`src/rtl/z_result_unloader_if.sv`:
```
`default_nettype none
// ============================================================================
//  Module   : z_result_unloader_if
//  Purpose  : ALU-result input and shared-bus output signals of the result
//             unloader, bundled with a modport for each side.
//  Revision : 1.0  initial release
// ============================================================================
interface z_result_unloader_if #(
    parameter int WIDTH = 32
);
    // ALU result side
    logic             z_valid;
    logic [WIDTH-1:0] z_low;
    logic [WIDTH-1:0] z_high;
    logic             z_ready;
    // Shared bus side
    logic             bus_req;
    logic             bus_grant;
    logic [WIDTH-1:0] bus_out;
    logic             bus_drive;
    logic             word_sel;
    logic             done;
    logic             ovf;

    // The unloader itself: consumes ALU results, drives the bus
    modport master (
        input  z_valid, z_low, z_high, bus_grant,
        output z_ready, bus_req, bus_out, bus_drive, word_sel, done, ovf
    );

    // Environment: ALU producer plus bus arbiter/observer
    modport slave (
        output z_valid, z_low, z_high, bus_grant,
        input  z_ready, bus_req, bus_out, bus_drive, word_sel, done, ovf
    );
endinterface
`default_nettype wire

```
`src/rtl/z_result_unloader.sv`:
```
`default_nettype none
// ============================================================================
//  Module   : z_result_unloader
//  Purpose  : Queues 64-bit ALU results and unloads each onto the 32-bit
//             shared bus as two words (low, then high) after a req/grant
//             handshake. Drops and flags results offered while full.
//  Revision : 1.0  initial release
// ============================================================================
module z_result_unloader #(
    parameter int WIDTH = 32,
    parameter int DEPTH = 2
) (
    input  wire logic          clk,
    input  wire logic          clr,
    z_result_unloader_if.master zif
);

    localparam int c_PTR_W = (DEPTH > 1) ? $clog2(DEPTH) : 1;
    localparam int c_CNT_W = c_PTR_W + 1;
    localparam logic [c_CNT_W-1:0] c_FULL = c_CNT_W'(DEPTH);

    typedef enum logic [1:0] {
        S_IDLE    = 2'd0,
        S_REQ     = 2'd1,
        S_SEND_LO = 2'd2,
        S_SEND_HI = 2'd3
    } state_t;

    state_t               state_q, state_d;
    logic [c_CNT_W-1:0]   count_q, count_d;
    logic [c_PTR_W-1:0]   wr_ptr_q, rd_ptr_q;
    logic                 ovf_q;

    // Result storage is deliberately not reset; emptiness is tracked by count
    logic [WIDTH-1:0]     mem_lo_q [DEPTH];
    logic [WIDTH-1:0]     mem_hi_q [DEPTH];

    logic                 w_ready;
    logic                 w_push;
    logic                 w_pop;
    logic                 w_bus_req;
    logic                 w_bus_drive;
    logic                 w_word_sel;
    logic                 w_done;
    logic [WIDTH-1:0]     w_bus_out;

    // Readiness comes from registered count only, so a same-cycle pop never
    // frees a slot for a push
    assign w_ready = (count_q != c_FULL);
    assign w_push  = zif.z_valid && w_ready;
    assign w_pop   = (state_q == S_SEND_HI);
    assign count_d = count_q + c_CNT_W'(w_push) - c_CNT_W'(w_pop);

    // Queue bookkeeping, sticky overflow and FSM state register
    always_ff @(posedge clk) begin
        if (clr) begin
            state_q  <= S_IDLE;
            count_q  <= '0;
            wr_ptr_q <= '0;
            rd_ptr_q <= '0;
            ovf_q    <= 1'b0;
        end else begin
            state_q <= state_d;
            count_q <= count_d;
            if (w_push)
                wr_ptr_q <= wr_ptr_q + c_PTR_W'(1);
            if (w_pop)
                rd_ptr_q <= rd_ptr_q + c_PTR_W'(1);
            if (zif.z_valid && !w_ready)
                ovf_q <= 1'b1;
        end
    end

    // Result storage write port
    always_ff @(posedge clk) begin
        if (!clr && w_push) begin
            mem_lo_q[wr_ptr_q] <= zif.z_low;
            mem_hi_q[wr_ptr_q] <= zif.z_high;
        end
    end

    // Next-state and Moore output decode from state and head entry
    always_comb begin
        state_d     = state_q;
        w_bus_req   = 1'b0;
        w_bus_drive = 1'b0;
        w_word_sel  = 1'b0;
        w_done      = 1'b0;
        w_bus_out   = '0;
        case (state_q)
            S_IDLE: begin
                if (count_q != '0)
                    state_d = S_REQ;
            end
            S_REQ: begin
                w_bus_req = 1'b1;
                if (zif.bus_grant)
                    state_d = S_SEND_LO;
            end
            S_SEND_LO: begin
                w_bus_req   = 1'b1;
                w_bus_drive = 1'b1;
                w_bus_out   = mem_lo_q[rd_ptr_q];
                state_d     = S_SEND_HI;
            end
            S_SEND_HI: begin
                w_bus_req   = 1'b1;
                w_bus_drive = 1'b1;
                w_word_sel  = 1'b1;
                w_done      = 1'b1;
                w_bus_out   = mem_hi_q[rd_ptr_q];
                // Every transfer re-arbitrates, even with entries left
                state_d     = (count_d != '0) ? S_REQ : S_IDLE;
            end
            default: state_d = S_IDLE;
        endcase
    end

    assign zif.z_ready   = w_ready;
    assign zif.bus_req   = w_bus_req;
    assign zif.bus_drive = w_bus_drive;
    assign zif.word_sel  = w_word_sel;
    assign zif.done      = w_done;
    assign zif.bus_out   = w_bus_out;
    assign zif.ovf       = ovf_q;

endmodule
`default_nettype wire

```
`src/flat_wrapper.sv`:
```
// flat-port wrapper written by rule: the top's interface ports become plain ports
module z_result_unloader_flat 
#(
    parameter int WIDTH = 32,
    parameter int DEPTH = 2
)
  (clk, clr, zif_z_valid, zif_z_low, zif_z_high, zif_bus_grant, zif_z_ready, zif_bus_req, zif_bus_out, zif_bus_drive, zif_word_sel, zif_done, zif_ovf);
  z_result_unloader_if #(.WIDTH(WIDTH)) zif_i ();
  input  wire logic clk;
  input  wire logic clr;
  input wire logic [$bits(zif_i.z_valid)-1:0] zif_z_valid;
  input wire logic [$bits(zif_i.z_low)-1:0] zif_z_low;
  input wire logic [$bits(zif_i.z_high)-1:0] zif_z_high;
  input wire logic [$bits(zif_i.bus_grant)-1:0] zif_bus_grant;
  output wire logic [$bits(zif_i.z_ready)-1:0] zif_z_ready;
  output wire logic [$bits(zif_i.bus_req)-1:0] zif_bus_req;
  output wire logic [$bits(zif_i.bus_out)-1:0] zif_bus_out;
  output wire logic [$bits(zif_i.bus_drive)-1:0] zif_bus_drive;
  output wire logic [$bits(zif_i.word_sel)-1:0] zif_word_sel;
  output wire logic [$bits(zif_i.done)-1:0] zif_done;
  output wire logic [$bits(zif_i.ovf)-1:0] zif_ovf;
  assign zif_i.z_valid = zif_z_valid;
  assign zif_i.z_low = zif_z_low;
  assign zif_i.z_high = zif_z_high;
  assign zif_i.bus_grant = zif_bus_grant;
  assign zif_z_ready = zif_i.z_ready;
  assign zif_bus_req = zif_i.bus_req;
  assign zif_bus_out = zif_i.bus_out;
  assign zif_bus_drive = zif_i.bus_drive;
  assign zif_word_sel = zif_i.word_sel;
  assign zif_done = zif_i.done;
  assign zif_ovf = zif_i.ovf;
  z_result_unloader #(.WIDTH(WIDTH), .DEPTH(DEPTH)) u_core (.clk(clk), .clr(clr), .zif(zif_i));
endmodule
```
`config.mk`:
```
export PLATFORM = asap7
export DESIGN_NAME = z_result_unloader_flat
export DESIGN_NICKNAME = d
export VERILOG_FILES = /design/src/rtl/z_result_unloader_if.sv /design/src/rtl/z_result_unloader.sv /design/src/flat_wrapper.sv
export SDC_FILE = /design/constraint.sdc
export NUM_CORES = 1
export LEC_CHECK = 0
export BUFFER_PORTS_ARGS = -buffer_cell BUFx2_ASAP7_75t_R
export CAP_MARGIN = 20
export CORE_UTILIZATION = 45
export CORNER = BC
export DETAILED_ROUTE_END_ITERATION = 10
export GPL_ROUTABILITY_DRIVEN = 0
export HOLD_SLACK_MARGIN = 6.0
export PLACE_DENSITY = 0.76
export SYNTH_ARGS = -nofsm -noshare
export SYNTH_HDL_FRONTEND = slang
export SYNTH_SLANG_ARGS = --single-unit
```
`constraint.sdc`:
```
# times in ps, capacitances in fF
create_clock -name clk -period 250 [get_ports clk]
set_input_delay 25 -clock clk [delete_from_list [all_inputs] [get_ports clk]]
set_output_delay 25 -clock clk [all_outputs]
set_load 2 [all_outputs]
```
== Word-level counts from Yosys, hierarchy flattened ==
Memories as Yosys holds them, arrays and structs flattened. A register that Yosys moved wholly into a read port is not among the register bits.
Index checks and enable logic that the tools add are counted.

* Add/subtract/negate cells: 4
* Equality and inequality tests: 6
* Mux-type cells: 14
* Reductions and logical operators: 11

{| class="wikitable"
|+ Operators by type and width
! cell !! number
|-
| one-hot mux 32 bit (2 select lines) || 1
|-
| two-way mux 1 bit || 10
|-
| one-hot mux 2 bit (4 select lines) || 1
|-
| equality test 2 bit, second input constant || 2
|-
| two-way mux 2 bit || 2
|-
| inequality test 2 bit, second input constant || 2
|-
| nonzero test 2 bit || 2
|-
| logical AND 1 bit || 3
|-
| OR reduction 3 bit || 1
|-
| adder 1 bit, second input constant || 2
|-
| adder 2 x 1 -> 2 bit || 1
|-
| equality test 2 x 1 -> 1 bit, second input constant || 1
|-
| logical NOT 1 bit || 2
|-
| logical NOT 2 bit || 1
|-
| inequality test 2 x 1 -> 1 bit, second input constant || 1
|-
| AND reduction 2 bit || 1
|-
| OR reduction 2 bit || 1
|-
| subtractor 2 x 1 -> 2 bit || 1
|}

* Register bits: 7
* Memory bits (writable): 128
* Input port bits: 68
* Output and inout port bits: 38
* Logic and storage cells: 42
* Memories: 2

{| class="wikitable"
|+ Memories
! memory !! depth !! bits a word !! rd ports !! clocked after Yosys merged registers in !! wr ports !! line !! source
|-
| u_core.mem_hi_q || 2 || 32 || 1 || 1 || 1 || z_result_unloader.sv:36 || <nowiki>logic [WIDTH-1:0] mem_hi_q [DEPTH];</nowiki>
|-
| u_core.mem_lo_q || 2 || 32 || 1 || 1 || 1 || z_result_unloader.sv:35 || <nowiki>logic [WIDTH-1:0] mem_lo_q [DEPTH];</nowiki>
|}

== Logic depth before layout (Yosys ltp) ==
Gate-level depths: netlist (run 1).

* Depth after elaboration: 7
* Mapped depth: 7
* Mapped depth without buffers: 5

== Least setup slack after synthesis (run 1) ==
No wires, ideal clock.

* Path kind: flip-flop to output port
* Start: reg u_core.state_q[1]
* End: out zif_bus_out[21]
* Arrival: 146.4 ps
* Required time: 225.0 ps
* Path slack: 78.6 ps
* Cell stages (with the launch flop): 6
* Path buffers: 1
* Cells stage by stage: DFFHQNx1 > INVx1 > AND2x2 > BUFx2 > OA211x2 > AO21x1

* Longest elaborated chain between the ends: 2
* Elaborated cells between the ends (all ways): 3
* Classes of those cells: eq/ne (2); mux (1)

{| class="wikitable"
|+ Ends and longest elaborated chain
! what !! line !! source
|-
| start, declared || z_result_unloader.sv:29 || <nowiki>state_t state_q, state_d;</nowiki>
|-
| start signal, assigned || z_result_unloader.sv:63 || <nowiki>state_q <= state_d;</nowiki>
|-
| equality test 2 bit || z_result_unloader.sv:90 || <nowiki>case (state_q)</nowiki>
|-
| one-hot mux 32 bit (2 select lines) (*) || z_result_unloader.sv:90 ||
|-
| end, declared || flat_wrapper.sv:17 || <nowiki>output wire logic [$bits(zif_i.bus_out)-1:0] zif_bus_out;</nowiki>
|}

Every way passes the cells marked *; elsewhere a longest branch is shown, timed or not.

==> results of run 1 <==
[through the flow]
step                util, %  worst slack (ps)  setup TNS, ps  cell area, sq um
global route           58.8            -0.986          -1.68               118
global placement       49.6              48.2              0              99.7
CTS                    57.6              1.84              0               116
finish                 58.8              8.04              0               118
detailed placement     49.6              44.0              0              99.7
floorplan                 -              78.6              0              92.9
[placed cells by master (no fill, tap or decap), types with 5 or more instances in the layout]
cell | netlist | layout
BUFx2_ASAP7_75t_R | 40 | 241
AO21x1_ASAP7_75t_R | 144 | 144
BUFx10_ASAP7_75t_R | 0 | 17
BUFx6f_ASAP7_75t_R | 15 | 9
BUFx4f_ASAP7_75t_R | 0 | 5
BUFx3_ASAP7_75t_R | 7 | 10
OA21x2_ASAP7_75t_R | 5 | 5
NAND2x1_ASAP7_75t_R | 34 | 34
INVx1_ASAP7_75t_R | 134 | 131
OA211x2_ASAP7_75t_R | 35 | 35
NOR2x1_ASAP7_75t_R | 32 | 32
AO21x2_ASAP7_75t_R | 49 | 49
DFFHQNx1_ASAP7_75t_R | 136 | 133
AND3x1_ASAP7_75t_R | 130 | 130
INVx3_ASAP7_75t_R | 0 | 5
[flip-flops by register name, indices dropped and copies added, names as in the netlist, named ones only]
register	count
u_core.mem_lo_q	64
u_core.rd_ptr_q	1
u_core.mem_hi_q	64
u_core.zif.ovf	1
u_core.count_q	2
u_core.wr_ptr_q	1
u_core.state_q	2
[area by class of cell]
cell class,instances,area [sq um]
Fill cell,1055,82.8
Multi-Input combinational cell,447,41.6
Sequential cell,136,39.7
Timing Repair Buffer,268,21.5
Inverter,136,6.15
Clock buffer,26,5.61
Tap cell,104,3.03
Clock inverter,6,0.481
[layer usage]
| metal | vias to the layer above | global-route usage, % |
|---|---|---|
| M2 | 3903 | 19.2 |
| M1 | 3008 | - |
| M6 | 0 | 0 |
| M5 | 0 | 2.45 |
| M4 | 74 | 3.04 |
| M7 | - | 0 |
| M3 | 390 | 18.1 |
[what timing repair did]
item	4_1_cts	5_1_grt
hold endpoints to repair	136	2
cloned	0	7
gates resized for setup	3	13
hold buffers	134	2
setup buffers	0	7
endpoints found under the setup margin	32	32
pin swaps	0	4
[report_power, final]
| part | switching, uW | internal (uW) | total [uW] |
|---|---|---|---|
| combinational | 508 | 585 | 1090 |
| sequential | 177 | 1450 | 1630 |
| clock | 351 | 642 | 993 |
| total | 1040 | 2680 | 3710 |
[worst max path at each step]
| stage | slack, ps | endpoint | from |
|---|---|---|---|
| floorplan | 79 | zif_bus_out[21] | u_core.state_q[1] |
| global placement | 48 | zif_bus_out[18] | u_core.state_q[1] |
| detailed placement | 44 | zif_bus_out[12] | u_core.state_q[1] |
| CTS | 2 | zif_bus_out[12] | u_core.state_q[1] |
| global route | -1 | zif_bus_out[31] | flop |
| finish | 8 | zif_bus_out[10] | flop |
[critical path, delay by kind of cell, from the launching register on]
kind                   cells  cell delay (ps)
buffers and inverters      3               59
AOI/OAI and AO/OA          2               42
DFF                        1               51
[cell families after synthesis]
logic type | count (synthesis) | share of synthesized area, %
AOI/OAI and AO/OA | 236 | 24.3
and+or+nand+nor | 205 | 19.4
buffers and inverters | 198 | 12.7
DFF | 136 | 42.7
xor gates and xnor gates | 5 | 0.863
==> impl_metrics.tcl, run 1 <==
set metrics [dict create \
    run_status "complete, no violations" \
    latest_clock_arrival_within_the_worst_skew_pair_ps 63 \
    timing.hold.worst_path_depth 4 \
    syn-num-nets 848 \
    critPathKind "flop to output pin" \
    period_share_pct 96.8 \
    mappedNetlistArea_sq_um 92.9 \
    grt_pass1_vias 6919 \
    setup.reg_to_reg.worst_slack_ps 50 \
    crit_path_end_kind "output pin" \
    slew-limit-headroom_pct 57.6 \
    post_layout_nonfiller_instances 1123 \
    drt_pass1_iterations 4 \
    post-layout-total-power_uw 3710 \
    grt_max_degree 85 \
    drc 0 \
    overall_die_width_um 16.4 \
    clock.fmax_ghz 4.13 \
    synth.yosys.warnings 1 \
    slew_viol_final 0 \
    tightest_slew_ps 136 \
    number_of_drc_markers_in_iteration_0 169 \
    hold_slack_ps 7.88 \
    synth.distinct_cells 22 \
    synth_top_cell_area_share_pct 42.7 \
    yosysSeqAreaShare_pct 42.7 \
    tritoncts_buffers 17 \
    min_from "zif_z_valid" \
    timing.critical_path.fanout_max 22 \
    hpwl_dp_um 1110 \
    maxcap_violations 0 \
    layout-area-overhead-vs-synth_pct 27.2 \
    htreeDepth 4 \
    design.die.area_sq_um 268 \
    r2r_depth 5 \
    worst_hold_path_type "input pin to flop" \
    cts_num_sinks 136 \
    critical_path.max_stage_delay_ps 51 \
    rsz_0062_raised_after_global_routing "yes" \
    grt_pass1_wl_um 3100 \
    die_y_um 16.4 \
    worst_ep_arrival_time_ps 217 \
    total_vias_in_the_final_route 7375 \
    number_of_buffers_on_the_longest_clock_path 2 \
    start_util_pct 46.2 \
    synth_top_cell_by_area "DFFHQNx1_ASAP7_75t_R" \
    core_area_sq_um 201 \
    synthCells 780 \
    wl_m3_um 1010 \
    ir_worst_vdd_mv 10.5 \
    final_layout_size_suffix_gt1_share_pct 40.3 \
    boundaryPins 106 \
    cts.root.buffer_cell "BUFx4_ASAP7_75t_R" \
    start_kind "flop" \
    grt_usage_pct 8.80 \
    final.setup_skew_ps 5.02 \
    std_cell_rows 52 \
    clkTransAtPathRegs_ps 13 \
    rr_startpoint "u_core.count_q[1]" \
    crit_path_top_delay_cell "DFFHQNx3_ASAP7_75t_R" \
    setup_viol 0 \
    layout.nets 1074 \
    min_delay_worst_endpoint "u_core.count_q[1]" \
    numPlacedInstances 941 \
    async_flop_share_pct 0 \
    routed_wirelength_um 2040 \
    synth_most_common_cell "AO21x1_ASAP7_75t_R" \
    powerDensity_nw_per_um2 31400 \
    synth.area.top_cells "DFFHQNx1_ASAP7_75t_R, AO21x1_ASAP7_75t_R, AND3x1_ASAP7_75t_R" \
    m2_length_um 780 \
    average_via_count_per_standard_cell 6.57 \
    antenna_cells 0 \
    p_leak_uw 0.0768 \
    antenna_left 0 \
    maxUsedRoutingLayer "M5" \
    final_hold_viol_count 0 \
    tritoncts "done" \
    syn_area_per_cell_sq_um 0.119 \
    cell_breakdown_of_the_critical_path "BUFx6f > BUFx8 > OA211x2 > AO21x1 > BUFx2" \
    synth_seq_cells 136 \
    route.detailed.wl_per_inst_um 1.82 \
    globalRouteOverflowTotal 0 \
    post_route_minimum_period_ps 242 \
    required_ps 225 \
    synthFlopType "DFFHQNx1_ASAP7_75t_R" \
    dr_wl_m4_um 182 \
    critical_path.reg2reg.endpoint "u_core.mem_hi_q[0][4]" \
    netlist_top_cells_count "AO21x1_ASAP7_75t_R, DFFHQNx1_ASAP7_75t_R, INVx1_ASAP7_75t_R" \
    numPortBuffers 105 \
]
Note: power is estimated with default switching activity, not from simulation.
==> inputs of run 2 (changes only) <==
--- a/config.mk
+++ b/config.mk
@@ -13,5 +13,5 @@
 export GPL_ROUTABILITY_DRIVEN = 0
 export HOLD_SLACK_MARGIN = 6.0
-export PLACE_DENSITY = 0.76
+export PLACE_DENSITY = 0.67
 export SYNTH_ARGS = -nofsm -noshare
 export SYNTH_HDL_FRONTEND = slang
==> constraint.sdc (replaced) <==
# times in ps, capacitances in fF
create_clock -name clk -period 250 [get_ports clk]
set_input_delay 25 -clock clk [delete_from_list [all_inputs] [get_ports clk]]
set_output_delay 25 -clock clk [all_outputs]
set_load 0.5 [all_outputs]
==> run 2 against run 1 <==
Effect of this change:
- utilization grew 0.29 points
- final cell count grew 0.27%
- register-to-register slack lost 5 ps
- clock power shrank 8.0%
- count of clock-buffer cells in the layout grew 2
- critical path depth grew 1
- final area grew 0.49%
- via count shrank 0.37%
- worst hold slack gained 1.6 ps
- maximum frequency shrank 2.2%
- sequential share of layout area shrank 0.17 points
==> impl_metrics.tcl, run 2 (synthesis results as in run 1) <==
set metrics [dict create \
    run_status "complete, no violations" \
    core_area_sq_um 201 \
    design.die.area_sq_um 268 \
    critical_path.max_stage_delay_ps 58 \
    numPortBuffers 105 \
    final_layout_size_suffix_gt1_share_pct 40.6 \
    final_hold_viol_count 0 \
    ir_worst_vdd_mv 7.47 \
    slew-limit-headroom_pct 59.6 \
    finalCoreUtilization_pct 59.1 \
    drc 0 \
    antenna_left 0 \
    die_y_um 16.4 \
    rsz_0062_raised_after_global_routing "yes" \
    clkTransAtPathRegs_ps 12 \
    post_route_minimum_period_ps 247 \
    crit_path_end_kind "output pin" \
    std_cell_rows 52 \
    layout-area-overhead-vs-synth_pct 27.8 \
    powerDensity_nw_per_um2 30600 \
    tightest_slew_ps 129 \
    hpwl_dp_um 1190 \
    min_from "clr" \
    worst_hold_path_type "input pin to flop" \
    overall_die_width_um 16.4 \
    final.setup_skew_ps 3.08 \
    required_ps 225 \
    antenna_cells 0 \
    grt_pass1_wl_um 3140 \
    drt_pass1_iterations 4 \
    layout.nets 1078 \
    number_of_drc_markers_in_iteration_0 146 \
    setup_viol 0 \
    period_share_pct 99.0 \
    latest_clock_arrival_within_the_worst_skew_pair_ps 61 \
    start_kind "flop" \
    start_util_pct 46.2 \
    slew_viol_final 0 \
    p_leak_uw 0.0787 \
    tritoncts "done" \
    cell_breakdown_of_the_critical_path "BUFx3 > BUFx16f > NAND2x1 > OA211x2 > AO21x1 > BUFx2" \
    cts.root.buffer_cell "BUFx4_ASAP7_75t_R" \
    htreeDepth 4 \
    average_via_count_per_standard_cell 6.53 \
    total_vias_in_the_final_route 7348 \
    crit_path_top_delay_cell "DFFHQNx3_ASAP7_75t_R" \
    dpl_worst_slack_ps 47.6 \
    cts_num_sinks 136 \
    post_layout_nonfiller_instances 1126 \
    detailed_place.area_sq_um 100 \
    rr_startpoint "u_core.count_q[0]" \
    layout.cells.most_common "BUFx2_ASAP7_75t_R" \
    number_of_buffers_on_the_longest_clock_path 2 \
    maxcap_violations 0 \
    dr_wl_m4_um 162 \
    grt_usage_pct 8.95 \
    routed_wirelength_um 2050 \
    grt_pass1_vias 7040 \
    globalRouteOverflowTotal 0 \
    timing.critical_path.fanout_max 15 \
    m2_length_um 820 \
    leading_cell_types_in_the_layout_fill_and_taps_excluded "BUFx2_ASAP7_75t_R, AO21x1_ASAP7_75t_R, DFFHQNx1_ASAP7_75t_R" \
    route.detailed.wl_per_inst_um 1.82 \
    post_layout_worst_setup_margin_ps 2.60 \
    grt_max_degree 75 \
    worst_ep_arrival_time_ps 222 \
    boundaryPins 106 \
    final_design_area_no_fill_sq_um 119 \
    numPlacedInstances 944 \
    clock.fmax_ghz 4.04 \
    critPathKind "flop to output pin" \
    tritoncts_buffers 17 \
    wl_m3_um 1000 \
    layout_top_registers "u_core.mem_hi_q (64), u_core.mem_lo_q (64)" \
]
[run 2: routing by layer]
layer	share of wire [%]	global-route usage (%)
M7	0	0
M6	0	0
M5	3.0	2.80
M4	7.9	2.44
M3	49	18.5
M2	40	19.8
[run 2: worst paths after layout]
check	slack, ps	cells after the start	endpoint
worst max-delay path	3	6	zif_bus_out[3]
worst min-delay path	9	5	u_core.state_q[1]
worst max register to register	46	5	u_core.mem_hi_q[0][26]
worst min register to register	45	2	u_core.mem_hi_q[0][6]
[run 2: report_power, final]
part | leakage (uW) | switching (uW) | internal [uW] | total, uW
logic | 0.0521 | 492 | 596 | 1090
clock network | 0.00509 | 335 | 580 | 914
registers | 0.0215 | 185 | 1450 | 1640
total | 0.0787 | 1010 | 2630 | 3640
[run 2: metrics by stage]
stage / power [uW] / TNS [ps] / hold WS [ps]
detailed placement: 2650 / 0 / 44.3
global route: 3750 / -33.7 / 6.20
floorplan: 2530 / 0 / 29.4
CTS: 3610 / 0 / 7.23
finish: 3640 / 0 / 9.46
global placement: 2650 / 0 / 44.1
[run 2: final cells by class]
class	count	area (sq um)
fillers	1132	82.2
multi-input cells	447	41.7
flip-flops and latches	136	39.7
repair buffers	272	22.6
inverters	136	6.14
clock buffers	28	5.28
well taps	104	3.03
clock inverters	3	0.248
[run 2: worst max-delay path: cells and delay by family (launching register included)]
kind / cells / cell delay [ps]
flip-flops: 1 / 58
buffers and inverters: 3 / 51
AO/OA/AOI/OAI: 2 / 43
AND/OR/NAND/NOR: 1 / 6
[run 2: repair_timing]
item,4_1_cts,5_1_grt
hold buffers,134,0
pin swaps,0,7
gates resized for setup,2,18
setup endpoints to repair,32,32
cloned,0,7
hold endpoints to repair,136,0
setup buffers,2,8
